File: config.mk
export PLATFORM = asap7
export DESIGN_NAME = mux_gate_arbiter
export DESIGN_NICKNAME = d
export VERILOG_FILES = /design/src/rtl/mux_gate_arbiter.sv
export SDC_FILE = /design/constraint.sdc
export NUM_CORES = 1
export LEC_CHECK = 0
export ABC_AREA = 1
export BUFFER_PORTS_ARGS = -buffer_cell BUFx2_ASAP7_75t_R
export CAP_MARGIN = 20
export CORE_MARGIN = 2
export CORE_UTILIZATION = 40
export CORNER = TC
export CTS_BUF_LIST = BUFx8_ASAP7_75t_R
export CTS_CLUSTER_SIZE = 20
export DETAILED_ROUTE_END_ITERATION = 7
export GPL_TIMING_DRIVEN = 0
export PLACE_DENSITY = 0.77
export SLEW_MARGIN = 40
export SYNTH_ARGS = -nofsm -noshare
export SYNTH_HDL_FRONTEND = slang
export SYNTH_SLANG_ARGS = --single-unit
File: constraint.sdc
# times in ps, capacitances in fF
create_clock -name clk -period 560 [get_ports clk]
set_input_delay 28 -clock clk [delete_from_list [all_inputs] [get_ports clk]]
set_output_delay 28 -clock clk [all_outputs]
set_load 5 [all_outputs]
File: src/rtl/mux_gate_arbiter.sv
// -----------------------------------------------------------------------------
// mux_gate_arbiter
//
// Shares one W-bit bitwise logic unit among NREQ requesters. Every result bit
// comes from a 2:1 mux cell selected by the matching bit of operand A. A
// round-robin arbiter grants at most one request per cycle. The registered
// result goes back over a valid/ready response channel, tagged with the
// requester ID.
//
// Ports
//   clk        in   1       rising-edge clock
//   rst_n      in   1       asynchronous active-low reset
//   req_valid  in   NREQ    request pending, one bit per requester
//   req_ready  out  NREQ    grant, one-hot or zero
//   req_op     in   3*NREQ  opcode of requester i at [3i+2:3i]
//   req_a      in   W*NREQ  operand A of requester i at [Wi+W-1:Wi]
//   req_b      in   W*NREQ  operand B of requester i (ignored for NOT)
//   rsp_valid  out  1       response holds a result
//   rsp_ready  in   1       consumer accepts the response
//   rsp_id     out  IDW     requester that owns rsp_data
//   rsp_data   out  W       result
//   rsp_err    out  1       the opcode was illegal
// -----------------------------------------------------------------------------
module mux_gate_arbiter #(
   parameter int NREQ = 4,
   parameter int W    = 8,
   parameter int IDW  = 2
) (
   input  logic              clk,
   input  logic              rst_n,
   input  logic [NREQ-1:0]   req_valid,
   output logic [NREQ-1:0]   req_ready,
   input  logic [3*NREQ-1:0] req_op,
   input  logic [W*NREQ-1:0] req_a,
   input  logic [W*NREQ-1:0] req_b,
   output logic              rsp_valid,
   input  logic              rsp_ready,
   output logic [IDW-1:0]    rsp_id,
   output logic [W-1:0]      rsp_data,
   output logic              rsp_err
);

   typedef enum logic [2:0] {
      OP_NOT  = 3'd0,
      OP_AND  = 3'd1,
      OP_OR   = 3'd2,
      OP_NAND = 3'd3,
      OP_NOR  = 3'd4,
      OP_XOR  = 3'd5,
      OP_XNOR = 3'd6,
      OP_ILL  = 3'd7
   } op_e;

   // Mux-gate datapath: bit k = a[k] ? in1[k] : in0[k]. The opcode only
   // chooses which constants / B polarity feed the two mux inputs.
   function automatic logic [W-1:0] mux_gate(input op_e op,
                                             input logic [W-1:0] a,
                                             input logic [W-1:0] b);
      logic [W-1:0] in0;
      logic [W-1:0] in1;
      logic [W-1:0] res;
      in0 = '0;
      in1 = '0;
      res = '0;
      case (op)
         OP_NOT:  begin in0 = '1; in1 = '0; end
         OP_AND:  begin in0 = '0; in1 = b;  end
         OP_OR:   begin in0 = b;  in1 = '1; end
         OP_NAND: begin in0 = '1; in1 = ~b; end
         OP_NOR:  begin in0 = ~b; in1 = '0; end
         OP_XOR:  begin in0 = b;  in1 = ~b; end
         OP_XNOR: begin in0 = ~b; in1 = b;  end
         default: begin in0 = '0; in1 = '0; end
      endcase
      for (int k = 0; k < W; k++) begin
         res[k] = a[k] ? in1[k] : in0[k];
      end
      return res;
   endfunction

   // Controller state {ptr, rsp_valid} plus the registered response.
   logic [IDW-1:0] ptr_q,       ptr_d;
   logic           rsp_valid_q, rsp_valid_d;
   logic [IDW-1:0] rsp_id_q,    rsp_id_d;
   logic [W-1:0]   rsp_data_q,  rsp_data_d;
   logic           rsp_err_q,   rsp_err_d;

   logic           free;
   logic           gnt_found;
   logic [IDW-1:0] gnt_idx;
   logic [2:0]     gnt_op;
   logic [W-1:0]   gnt_a;
   logic [W-1:0]   gnt_b;

   // Gated by rst_n so no grant is offered while reset is held.
   assign free = rst_n & (~rsp_valid_q | rsp_ready);

   // Round-robin search: pass 0 scans ptr..NREQ-1, pass 1 wraps to 0..ptr-1.
   // The first hit wins, which is the same as scanning ptr, ptr+1, ... mod NREQ.
   always_comb begin
      // NOTE: every output of a combinational block gets a default first, so no
      // path leaves it unassigned and no latch is inferred.
      gnt_found = 1'b0;
      gnt_idx   = '0;
      gnt_op    = '0;
      gnt_a     = '0;
      gnt_b     = '0;
      req_ready = '0;
      for (int pass = 0; pass < 2; pass++) begin
         for (int i = 0; i < NREQ; i++) begin
            if (!gnt_found && free && req_valid[i] &&
                ((pass == 0) == (i >= int'(ptr_q)))) begin
               gnt_found    = 1'b1;
               gnt_idx      = IDW'(i);
               gnt_op       = req_op[3*i +: 3];
               gnt_a        = req_a[W*i +: W];
               gnt_b        = req_b[W*i +: W];
               req_ready[i] = 1'b1;
            end
         end
      end
   end

   always_comb begin
      ptr_d       = ptr_q;
      rsp_valid_d = rsp_valid_q;
      rsp_id_d    = rsp_id_q;
      rsp_data_d  = rsp_data_q;
      rsp_err_d   = rsp_err_q;
      if (gnt_found) begin
         // A grant implies the slot is free, so a pending result is popped and
         // replaced on the same edge.
         rsp_valid_d = 1'b1;
         rsp_id_d    = gnt_idx;
         rsp_err_d   = (op_e'(gnt_op) == OP_ILL);
         rsp_data_d  = mux_gate(op_e'(gnt_op), gnt_a, gnt_b);
         ptr_d       = (gnt_idx == IDW'(NREQ - 1)) ? '0 : gnt_idx + 1'b1;
      end else if (rsp_ready) begin
         // Pop without refill: ID and data keep their last values.
         rsp_valid_d = 1'b0;
      end
   end

   // NOTE: state registers use non-blocking assignments only, so every flop
   // samples the pre-edge value of its _d input regardless of block order.
   // NOTE: the response payload is reset too, not just rsp_valid, because its
   // reset value of zero is visible on the outputs.
   always_ff @(posedge clk or negedge rst_n) begin
      if (!rst_n) begin
         ptr_q       <= '0;
         rsp_valid_q <= 1'b0;
         rsp_id_q    <= '0;
         rsp_data_q  <= '0;
         rsp_err_q   <= 1'b0;
      end else begin
         ptr_q       <= ptr_d;
         rsp_valid_q <= rsp_valid_d;
         rsp_id_q    <= rsp_id_d;
         rsp_data_q  <= rsp_data_d;
         rsp_err_q   <= rsp_err_d;
      end
   end

   assign rsp_valid = rsp_valid_q;
   assign rsp_id    = rsp_id_q;
   assign rsp_data  = rsp_data_q;
   assign rsp_err   = rsp_err_q;

endmodule

==> results of run 1 <==
area by class of cell:
cell class	count	area, sq um	area share [%]
Multi-Input combinational cell	284	30.5	61.8
Timing Repair Buffer	100	7.29	14.8
Sequential cell	14	5.31	10.7
Inverter	51	2.38	4.81
Tap cell	70	2.04	4.13
Clock buffer	4	0.700	1.42
Tie cell	14	0.612	1.24
Buffer	7	0.525	1.06
sequential cells by signal, summed over array words and instances, names as in the netlist:
register	count
rsp_data	8
ptr_q	2
rsp_err	1
rsp_valid	1
rsp_id	2
metrics by stage:
stage / power, mW / instances / util, % / hold slack (ps) / instance area, sq um
after floorplan: 0.311 / 370 / - / 6.84 / 39.4
after global routing: 0.416 / 544 / 53.5 / 8.34 / 49.4
final: 0.397 / 544 / 53.5 / 5.83 / 49.4
after global placement: 0.360 / 538 / 52.6 / 38.0 / 48.6
after detailed placement: 0.365 / 538 / 52.6 / 37.9 / 48.6
after CTS: 0.400 / 544 / 53.5 / 6.59 / 49.4
cell families after synthesis:
kind of cell / synth area share, %
AND/OR/NAND/NOR: 54.0
AO/OA/AOI/OAI: 24.7
buffers and inverters: 7.48
flip-flops: 13.7
other: 0.113
layout by cell type, fill, tap and decap left out:
cell type | netlist | layout
BUFx2 | 6 | 106
NAND2x1 | 64 | 64
NOR2x1 | 48 | 48
INVx1 | 45 | 45
OAI21x1 | 29 | 29
AND2x2 | 22 | 22
AND3x1 | 21 | 21
AOI21x1 | 19 | 19
NAND3x1 | 18 | 18
DFFASRHQNx1 | 14 | 14
TIEHIx1 | 1 | 14
NOR2x2 | 10 | 10
AO21x1 | 10 | 10
NAND2x2 | 9 | 9
AOI211x1 | 9 | 9
NOR3x1 | 8 | 8
AO22x1 | 7 | 7
INVx2 | 5 | 5
BUFx8 | 0 | 4
OR3x1 | 3 | 3
OA21x2 | 2 | 2
AOI22x1 | 2 | 2
OR4x1 | 1 | 1
AND4x1 | 1 | 1
BUFx3 | 1 | 1
INVx6 | 1 | 1
AO32x1 | 1 | 1
cells in the mapped netlist (all sizes together):
cell,n
DFFASRHQN,14
AOI22,2
NAND2,73
NOR3,8
AND2,22
AOI21,19
OA21,2
NAND3,18
AO32,1
AO21,10
AND4,1
TIEHI,1
AND3,21
AO22,7
OR3,3
NOR2,58
INV,51
OR4,1
BUF,7
AOI211,9
OAI21,29
worst max-delay path, cell delays in order (launching register included):
cell         delay (ps)
DFFASRHQNx1          70
OAI21x1              55
NOR3x1               64
NOR2x2               38
NAND3x1              36
NOR2x1               23
NAND2x1              24
NOR2x1               17
NOR2x1               19
NAND2x2              24
NAND2x2              24
INVx6                20
NAND2x2              15
NAND2x2              22
AND2x2               27
NOR2x1               11
OAI21x1              15
worst min path at each step:
| stage | cells past startpoint | to | slack (ps) | startpoint |
|---|---|---|---|---|
| floorplan | 0 | ptr_q[0]$_DFFE_PN0P_ | 7 | rst_n |
| global placement | 1 | rsp_valid$_DFFE_PN0P_ | 38 | rst_n |
| detailed placement | 1 | rsp_valid$_DFFE_PN0P_ | 38 | rst_n |
| CTS | 2 | rsp_valid$_DFFE_PN0P_ | 7 | rst_n |
| global route | 2 | ptr_q[0]$_DFFE_PN0P_ | 8 | rst_n |
| finish | 2 | rsp_valid$_DFFE_PN0P_ | 6 | rst_n |
per-layer routing:
layer	vias to the layer above	wire length, microns
M6	0	0
M7	-	0
M1	1384	-
M4	87	115
M5	0	102
M3	215	490
M2	1745	347
what timing repair did:
action | CTS | global route
resized for setup | 0 | 0
hold buffers | 2 | 0
hold endpoints to repair | 15 | 0
setup buffers | 0 | 0
where the power goes:
part | switching, mW | internal, mW
logic | 0.204 | 0.0999
clock network | 0.0102 | 0.0241
registers | 0.00837 | 0.0510
==> run summary, run 1 <==
r2r setup slk: 28 ps
CTS tree: built
vias in the first global route: 3390
CP startpoint kind: flop
count of input and output buffers: 98
Final period util: 95.0%
critical path peak fanout: 8
max_slew headroom: 69.5%
Max Clock Skew: 1.38 ps
# clock sinks: 14
Synth area leaders: NAND2x1, DFFASRHQNx1, NOR2x1
Via-to-Cell Ratio: 6.31
Die Y-Extent: 13.8 microns
Netlist cell types: 26
Yosys reg bits: 14
minimum clock period: 532 ps
synth warn: 1
area of the mapped netlist: 38.8 sq um
fraction of layout cells with a size suffix above 1: 33.8%
GR M2 Demand/Resource: 12.6%
routing usage on M3: 13.2%
largest net degree at the start of global routing: 16
crit path launch: rsp_valid$_DFFE_PN0P_
die area: 192 sq um
worst slack at placement: 11.3 ps
total of max-cap violations: 0
remaining global-route overflow: 0
Worst-path clk slew: 13 ps
Max Clock Freq: 1.88 GHz
RSZ-0062 raised after global routing: false
Remaining DRCs: 0
Final ANT Viol Nets: 0
VDD IR-drop max: 2.88 mV
Pre-Repair DR Iteration Count: 3
R2R Path Start: rsp_valid$_DFFE_PN0P_
CTS buffer count: 3
Final HPWL DP: 946 microns
power density over the cells: 8040 nW/um^2
Die W: 13.8 microns
CP endpoint: rsp_data[4]$_DFFE_PN0P_
Synth Instances: 357
Crit Path Class: reg -> reg
Root Buffer: BUFx8
Initial Utilization: 42.0%
Hold Crit Class: in -> async
post-synth top area share: 14.4%
nets@finish: 558
First DRT Iteration DRCs: 50
core outline area: 92.4 sq um
row count: 35
CP required: 585 ps
clock latency at the later pin of the worst-skew pair: 43 ps
status: complete, no violations
first-pass GRT wire length: 1680 microns
Leak: 37.5 nW
worst path arrival time: 557 ps
DR vias: 3431
H-tree levels: 1
actual slew at the worst max-slew pin: 97.7 ps
register area share after synthesis: 13.7%
Avg Cell Area, Syn: 0.109 sq um
Ports: 99
crit path capture type: flop
final hold violations: 0
routability cong.: 0.570
diodes inserted: 0
Total Routed Length: 1060 microns
busiest grt layer: M3
Routed WL per cell: 1.94 microns
post-route worst setup slack: 27.9 ps
Layout fillers: 539
gr usage total: 6.67%
Worst Reg-to-Reg Cells: 16
count of final max-slew check failures: 0
M4 global-route usage: 2.97%
Synth area leader: NAND2x1
endpoints failing setup: 0
setup TNS: 0 ps
Longest Clk Path Bufs: 2
Layout area overhead: 27.3%
reg2reg end: rsp_data[4]$_DFFE_PN0P_
(Power assumes the default switching activity.)
==> run 2: changes to the inputs <==
--- a/config.mk
+++ b/config.mk
@@ -15,7 +15,7 @@
 export CTS_CLUSTER_SIZE = 20
 export DETAILED_ROUTE_END_ITERATION = 7
 export GPL_TIMING_DRIVEN = 0
-export PLACE_DENSITY = 0.77
+export PLACE_DENSITY = 0.66
 export SLEW_MARGIN = 40
 export SYNTH_ARGS = -nofsm -noshare
 export SYNTH_HDL_FRONTEND = slang
==> run 2 against run 1 <==
Effect of this change: power is 1.9% lower; count of clock-buffer cells in the layout is 1 lower; combinational power hardly changed; clock power is 21% lower; maximum frequency is 0.56% lower; non-clock buffer count stayed put; hold slack better by 0.64 ps; die area stayed put; cell count is 0.18% lower; routed wire length is 1.8% lower; core utilization is 0.19 points lower; worst setup slack worse by 3.0 ps; critical endpoint is now rsp_data[2]$_DFFE_PN0P_; largest cell class unchanged.
==> run summary, run 2 (synthesis gave the netlist of run 1 again) <==
worst-path cell chain: OAI21x1 -> NOR2x2 -> NAND2x2 -> NAND2x2 -> NOR2x1 -> INVx2 -> OAI21x1 -> NOR2x1 -> NAND2x1 -> NOR2x1 -> NAND2x2 -> AOI21x1 -> INVx2 -> NAND2x2 -> OAI21x1 -> NOR2x1 -> OAI21x1
Layout area overhead: 26.9%
setup TNS: 0 ps
Worst-path clk slew: 12 ps
nets@finish: 558
CTS buffer count: 3
crit path capture type: flop
Cell Count, Final, Fillers Out: 543
count of input and output buffers: 98
remaining global-route overflow: 0
vias in the first global route: 3173
count of final max-slew check failures: 0
Total Routed Length: 1040 microns
cell area after layout: 49.2 sq um
Post-CTS Resized: 0
Initial Utilization: 42.0%
core outline area: 92.4 sq um
CTS tree: built
total of max-cap violations: 0
most frequent cells in the layout: BUFx2, NAND2x1, NOR2x1
Final HPWL DP: 931 microns
Leak: 37.2 nW
delay-heaviest family, CP: simple AND/OR/NAND/NOR gates
Hold Crit Class: in -> async
Pre-Repair DR Iteration Count: 4
First DRT Iteration DRCs: 54
Die Y-Extent: 13.8 microns
Ports: 99
Post-DP Area: 48.6 sq um
power density over the cells: 7920 nW/um^2
VDD IR-drop max: 2.54 mV
Longest Clk Path Bufs: 2
CP required: 586 ps
Max Clock Skew: 1.58 ps
CP max stage cell: DFFASRHQNx1
Largest register FFs: 8
critical path depth: 17
status: complete, no violations
max_slew headroom: 69.5%
final hold violations: 0
RSZ-0062 raised after global routing: false
Final period util: 95.6%
endpoints failing setup: 0
Die W: 13.8 microns
Max Clock Freq: 1.87 GHz
M4 wire length: 106 microns
Remaining DRCs: 0
worst path arrival time: 561 ps
minimum clock period: 535 ps
row count: 35
# clock sinks: 14
Via-to-Cell Ratio: 6.15
critical path peak fanout: 10
Worst Reg-to-Reg Cells: 17
die area: 192 sq um
largest net degree at the start of global routing: 16
Root Buffer: BUFx8
DP Cell Count: 538
routability cong.: 0.570
CP startpoint kind: flop
first-pass GRT wire length: 1600 microns
diodes inserted: 0
CP max stage delay: 71 ps
Crit Path Class: reg -> reg
M3 WL: 475 microns
clock latency at the later pin of the worst-skew pair: 43 ps
fraction of layout cells with a size suffix above 1: 33.6%
Worst Path Buf+Inv: 2
final core occ: 53.3%
H-tree levels: 1
gr usage total: 6.37%
Final ANT Viol Nets: 0
actual slew at the worst max-slew pin: 97.7 ps
wire length on M2: 360 microns
Routed WL per cell: 1.91 microns
DR vias: 3338
most common cell after layout, fill and taps aside: BUFx2
-- run 2: cell count changes in the layout (fill, tap and decap cells not counted), sizes merged --
cell  before  now
BUF      111  110
-- run 2: layer usage --
layer	share of wire (%)	GRT usage, %	vias up
M7	0	0	-
M6	0	0	0
M5	9.1	3.59	0
M4	10	2.84	77
M3	46	12.2	170
M2	35	12.6	1708
M1	-	-	1383
-- run 2: worst paths after layout --
path                                             from                 endpoint  slack, ps
worst min register to register  rsp_id[1]$_DFFE_PN0P_    rsp_id[1]$_DFFE_PN0P_         61
worst min-delay path                            rst_n    rsp_valid$_DFFE_PN0P_          6
min in group clk                            rsp_ready    rsp_valid$_DFFE_PN0P_         13
worst max register to register  rsp_valid$_DFFE_PN0P_  rsp_data[2]$_DFFE_PN0P_         25
max in group asynchronous                       rst_n  rsp_data[3]$_DFFE_PN0P_        537
worst max-delay path            rsp_valid$_DFFE_PN0P_  rsp_data[2]$_DFFE_PN0P_         25
-- run 2: layout make-up --
type	count	area, sq um
fillers	575	43.1
multi-input cells	284	30.5
repair buffers	100	7.29
flip-flops and latches	14	5.31
inverters	51	2.38
well taps	70	2.04
tie cells	14	0.612
clock buffers	3	0.525
plain buffers	7	0.525
-- run 2: where the power goes --
group / switching, mW / leakage [nW] / internal [mW]
Sequential: 0.00847 / 2.46 / 0.0510
Clock: 0.00893 / 0.716 / 0.0181
Combinational: 0.203 / 34.0 / 0.0999
Total: 0.221 / 37.2 / 0.169
-- run 2: stage by stage --
| step | total power, mW | hold WS (ps) | setup WS (ps) |
|---|---|---|---|
| final | 0.390 | 6.47 | 24.9 |
| after global routing | 0.409 | 7.81 | 5.32 |
| after CTS | 0.393 | 7.20 | 26.1 |
| after detailed placement | 0.365 | 37.7 | 12.1 |
| after global placement | 0.362 | 37.6 | 17.6 |
| after floorplan | 0.311 | 6.84 | 74.1 |
-- run 2: what timing repair did --
item                      CTS  global route
setup buffers               0             0
hold endpoints to repair   15             0
hold buffers                2             0
-- run 2: worst reg2reg max path, stage delays in order (launching register included) --
cell	delay (ps)
DFFASRHQNx1	71
OAI21x1	57
NOR2x2	53
NAND2x2	40
NAND2x2	21
NOR2x1	50
INVx2	24
OAI21x1	17
NOR2x1	13
NAND2x1	13
NOR2x1	16
NAND2x2	24
AOI21x1	27
INVx2	19
NAND2x2	24
OAI21x1	20
NOR2x1	16
OAI21x1	14
==> run 3: changes to the inputs <==
==> constraint.sdc (replaced) <==
# times in ps, capacitances in fF
create_clock -name clk -period 650 [get_ports clk]
set_input_delay 32.5 -clock clk [delete_from_list [all_inputs] [get_ports clk]]
set_output_delay 32.5 -clock clk [all_outputs]
set_load 5 [all_outputs]
==> run 3 against run 2 <==
Effect of this change: highest routed layer unchanged; largest power group unchanged; non-clock buffer count shrank 1; sequential power shrank 14%; core utilization shrank 0.079 points; maximum frequency is essentially flat; sequential cell count is the same; critical path type unchanged; routed wire length is the same; global-route usage is the same; first-iteration DRC count shrank 11%.
==> run summary, run 3 (synthesis gave the netlist of run 1 again) <==
total of max-cap violations: 0
Leak: 37.2 nW
row count: 35
post-route worst setup slack: 115 ps
worst path arrival time: 561 ps
CTS tree: built
max layer used: M5
Final ANT Viol Nets: 0
vias in the first global route: 3167
die area: 192 sq um
Largest register FFs: 8
P_sw: 0.190 mW
crit path capture type: flop
Hold Crit Class: in -> reg
switching share of power: 56.6%
final core occ: 53.2%
Layout area overhead: 26.7%
routability cong.: 0.570
CP max stage delay: 71 ps
most frequent cells in the layout: BUFx2, NAND2x1, NOR2x1
reg2reg end: rsp_data[2]$_DFFE_PN0P_
Total Routed Length: 1040 microns
power share of the combinational group: 77.8%
power density over the cells: 6830 nW/um^2
setup TNS: 0 ps
Max Clock Freq: 1.87 GHz
endpoints failing setup: 0
Routed WL per cell: 1.91 microns
minimum clock period: 535 ps
Hold Crit Endpoint: rsp_valid$_DFFE_PN0P_
Multi-input gate area: 30.5 sq um
total power: 0.336 mW
Hold Crit Depth: 2
Reg area: 5.31 sq um
most common cell after layout, fill and taps aside: BUFx2
Via-to-Cell Ratio: 6.15
Crit Path Class: reg -> reg
Int Pwr: 0.146 mW
largest net degree at the start of global routing: 16
final hold violations: 0
Die W: 13.8 microns
R2R Path Start: rsp_valid$_DFFE_PN0P_
CP max stage cell: DFFASRHQNx1
CTS buffer count: 3
CP startpoint kind: flop
actual slew at the worst max-slew pin: 97.7 ps
core outline area: 92.4 sq um
Remaining DRCs: 0
Max Clock Skew: 1.58 ps
status: complete, no violations
r2r setup slk: 115 ps
CP required: 676 ps
gr usage total: 6.37%
VDD IR-drop max: 2.19 mV
Worst Reg-to-Reg Cells: 17
fraction of layout cells with a size suffix above 1: 33.5%
Final period util: 82.3%
Ports: 99
diodes inserted: 0
H-tree levels: 1
first-pass GRT wire length: 1600 microns
RSZ-0062 raised after global routing: false
Worst Path Buf+Inv: 2
Root Buffer: BUFx8
worst-path cell chain: OAI21x1 -> NOR2x2 -> NAND2x2 -> NAND2x2 -> NOR2x1 -> INVx2 -> OAI21x1 -> NOR2x1 -> NAND2x1 -> NOR2x1 -> NAND2x2 -> AOI21x1 -> INVx2 -> NAND2x2 -> OAI21x1 -> NOR2x1 -> OAI21x1
DR vias: 3333
nets@finish: 557
max_slew headroom: 69.5%
clock group share of total power: 6.9%
M4 wire length: 105 microns
critical path depth: 17
M3 WL: 475 microns
First DRT Iteration DRCs: 48
remaining global-route overflow: 0
Initial Utilization: 42.0%
clock latency at the later pin of the worst-skew pair: 43 ps
setup repair bufs after CTS: 0
count of final max-slew check failures: 0
Final HPWL DP: 931 microns
# clock sinks: 14
critical path peak fanout: 10
worst slack at placement: 97.6 ps
wire length on M2: 361 microns
delay-heaviest family, CP: simple AND/OR/NAND/NOR gates
power share of the sequential group: 15.3%
Pre-Repair DR Iteration Count: 4
critical hold path startpoint: rsp_ready
count of input and output buffers: 98
Die Y-Extent: 13.8 microns
Layout fillers: 574
Worst-path clk slew: 12 ps
Longest Clk Path Bufs: 2
## run 3: cell types whose count changed in the layout (fill, tap and decap cells not counted)
cell   delta
BUFx2     -1
## run 3: per-stage QoR
stage          hold WS [ps]  instances  area [sq um]
2_1_floorplan          11.3        370          39.4
3_3_place_gp           42.1        538          48.6
3_5_place_dp           42.2        538          48.6
4_1_cts                1.86        542          49.1
5_1_grt                1.96        542          49.1
6_report               2.55        542          49.1
## run 3: what timing repair did
| item | in CTS | in global routing |
|---|---|---|
| resized for setup | 0 | 0 |
| hold endpoints to repair | 14 | 0 |
| hold buffers | 1 | 0 |
## run 3: power by group through the flow
stage,Sequential [mW],Combinational [mW],Clock (mW)
after floorplan,0.0509,0.217,0
after global placement,0.0515,0.260,0
after detailed placement,0.0517,0.263,0
after CTS,0.0513,0.263,0.0236
after global routing,0.0519,0.276,0.0245
final,0.0512,0.261,0.0233
## run 3: per-layer routing
metal / up-vias / track usage, %
M1: 1381 / -
M2: 1704 / 12.6
M3: 171 / 12.2
M4: 77 / 2.84
M5: 0 / 3.59
M6: 0 / 0
M7: - / 0
## run 3: worst max path at each step
stage	from	endpoint	slack, ps
2_1_floorplan	rsp_valid$_DFFE_PN0P_	rsp_data[3]$_DFFE_PN0P_	164
3_3_place_gp	rst_n	rsp_data[4]$_DFFE_PN0P_	103
3_5_place_dp	rst_n	rsp_data[4]$_DFFE_PN0P_	98
4_1_cts	rsp_valid$_DFFE_PN0P_	rsp_data[2]$_DFFE_PN0P_	116
5_1_grt	rsp_valid$_DFFE_PN0P_	rsp_data[2]$_DFFE_PN0P_	95
6_report	rsp_valid$_DFFE_PN0P_	rsp_data[2]$_DFFE_PN0P_	115
## run 3: layout make-up
class,count,share of cell area (%)
Tie cell,14,1.25
Tap cell,70,4.15
Inverter,51,4.84
Clock buffer,3,1.07
Timing Repair Buffer,99,14.7
Buffer,7,1.07
Multi-Input combinational cell,284,62.1
Sequential cell,14,10.8
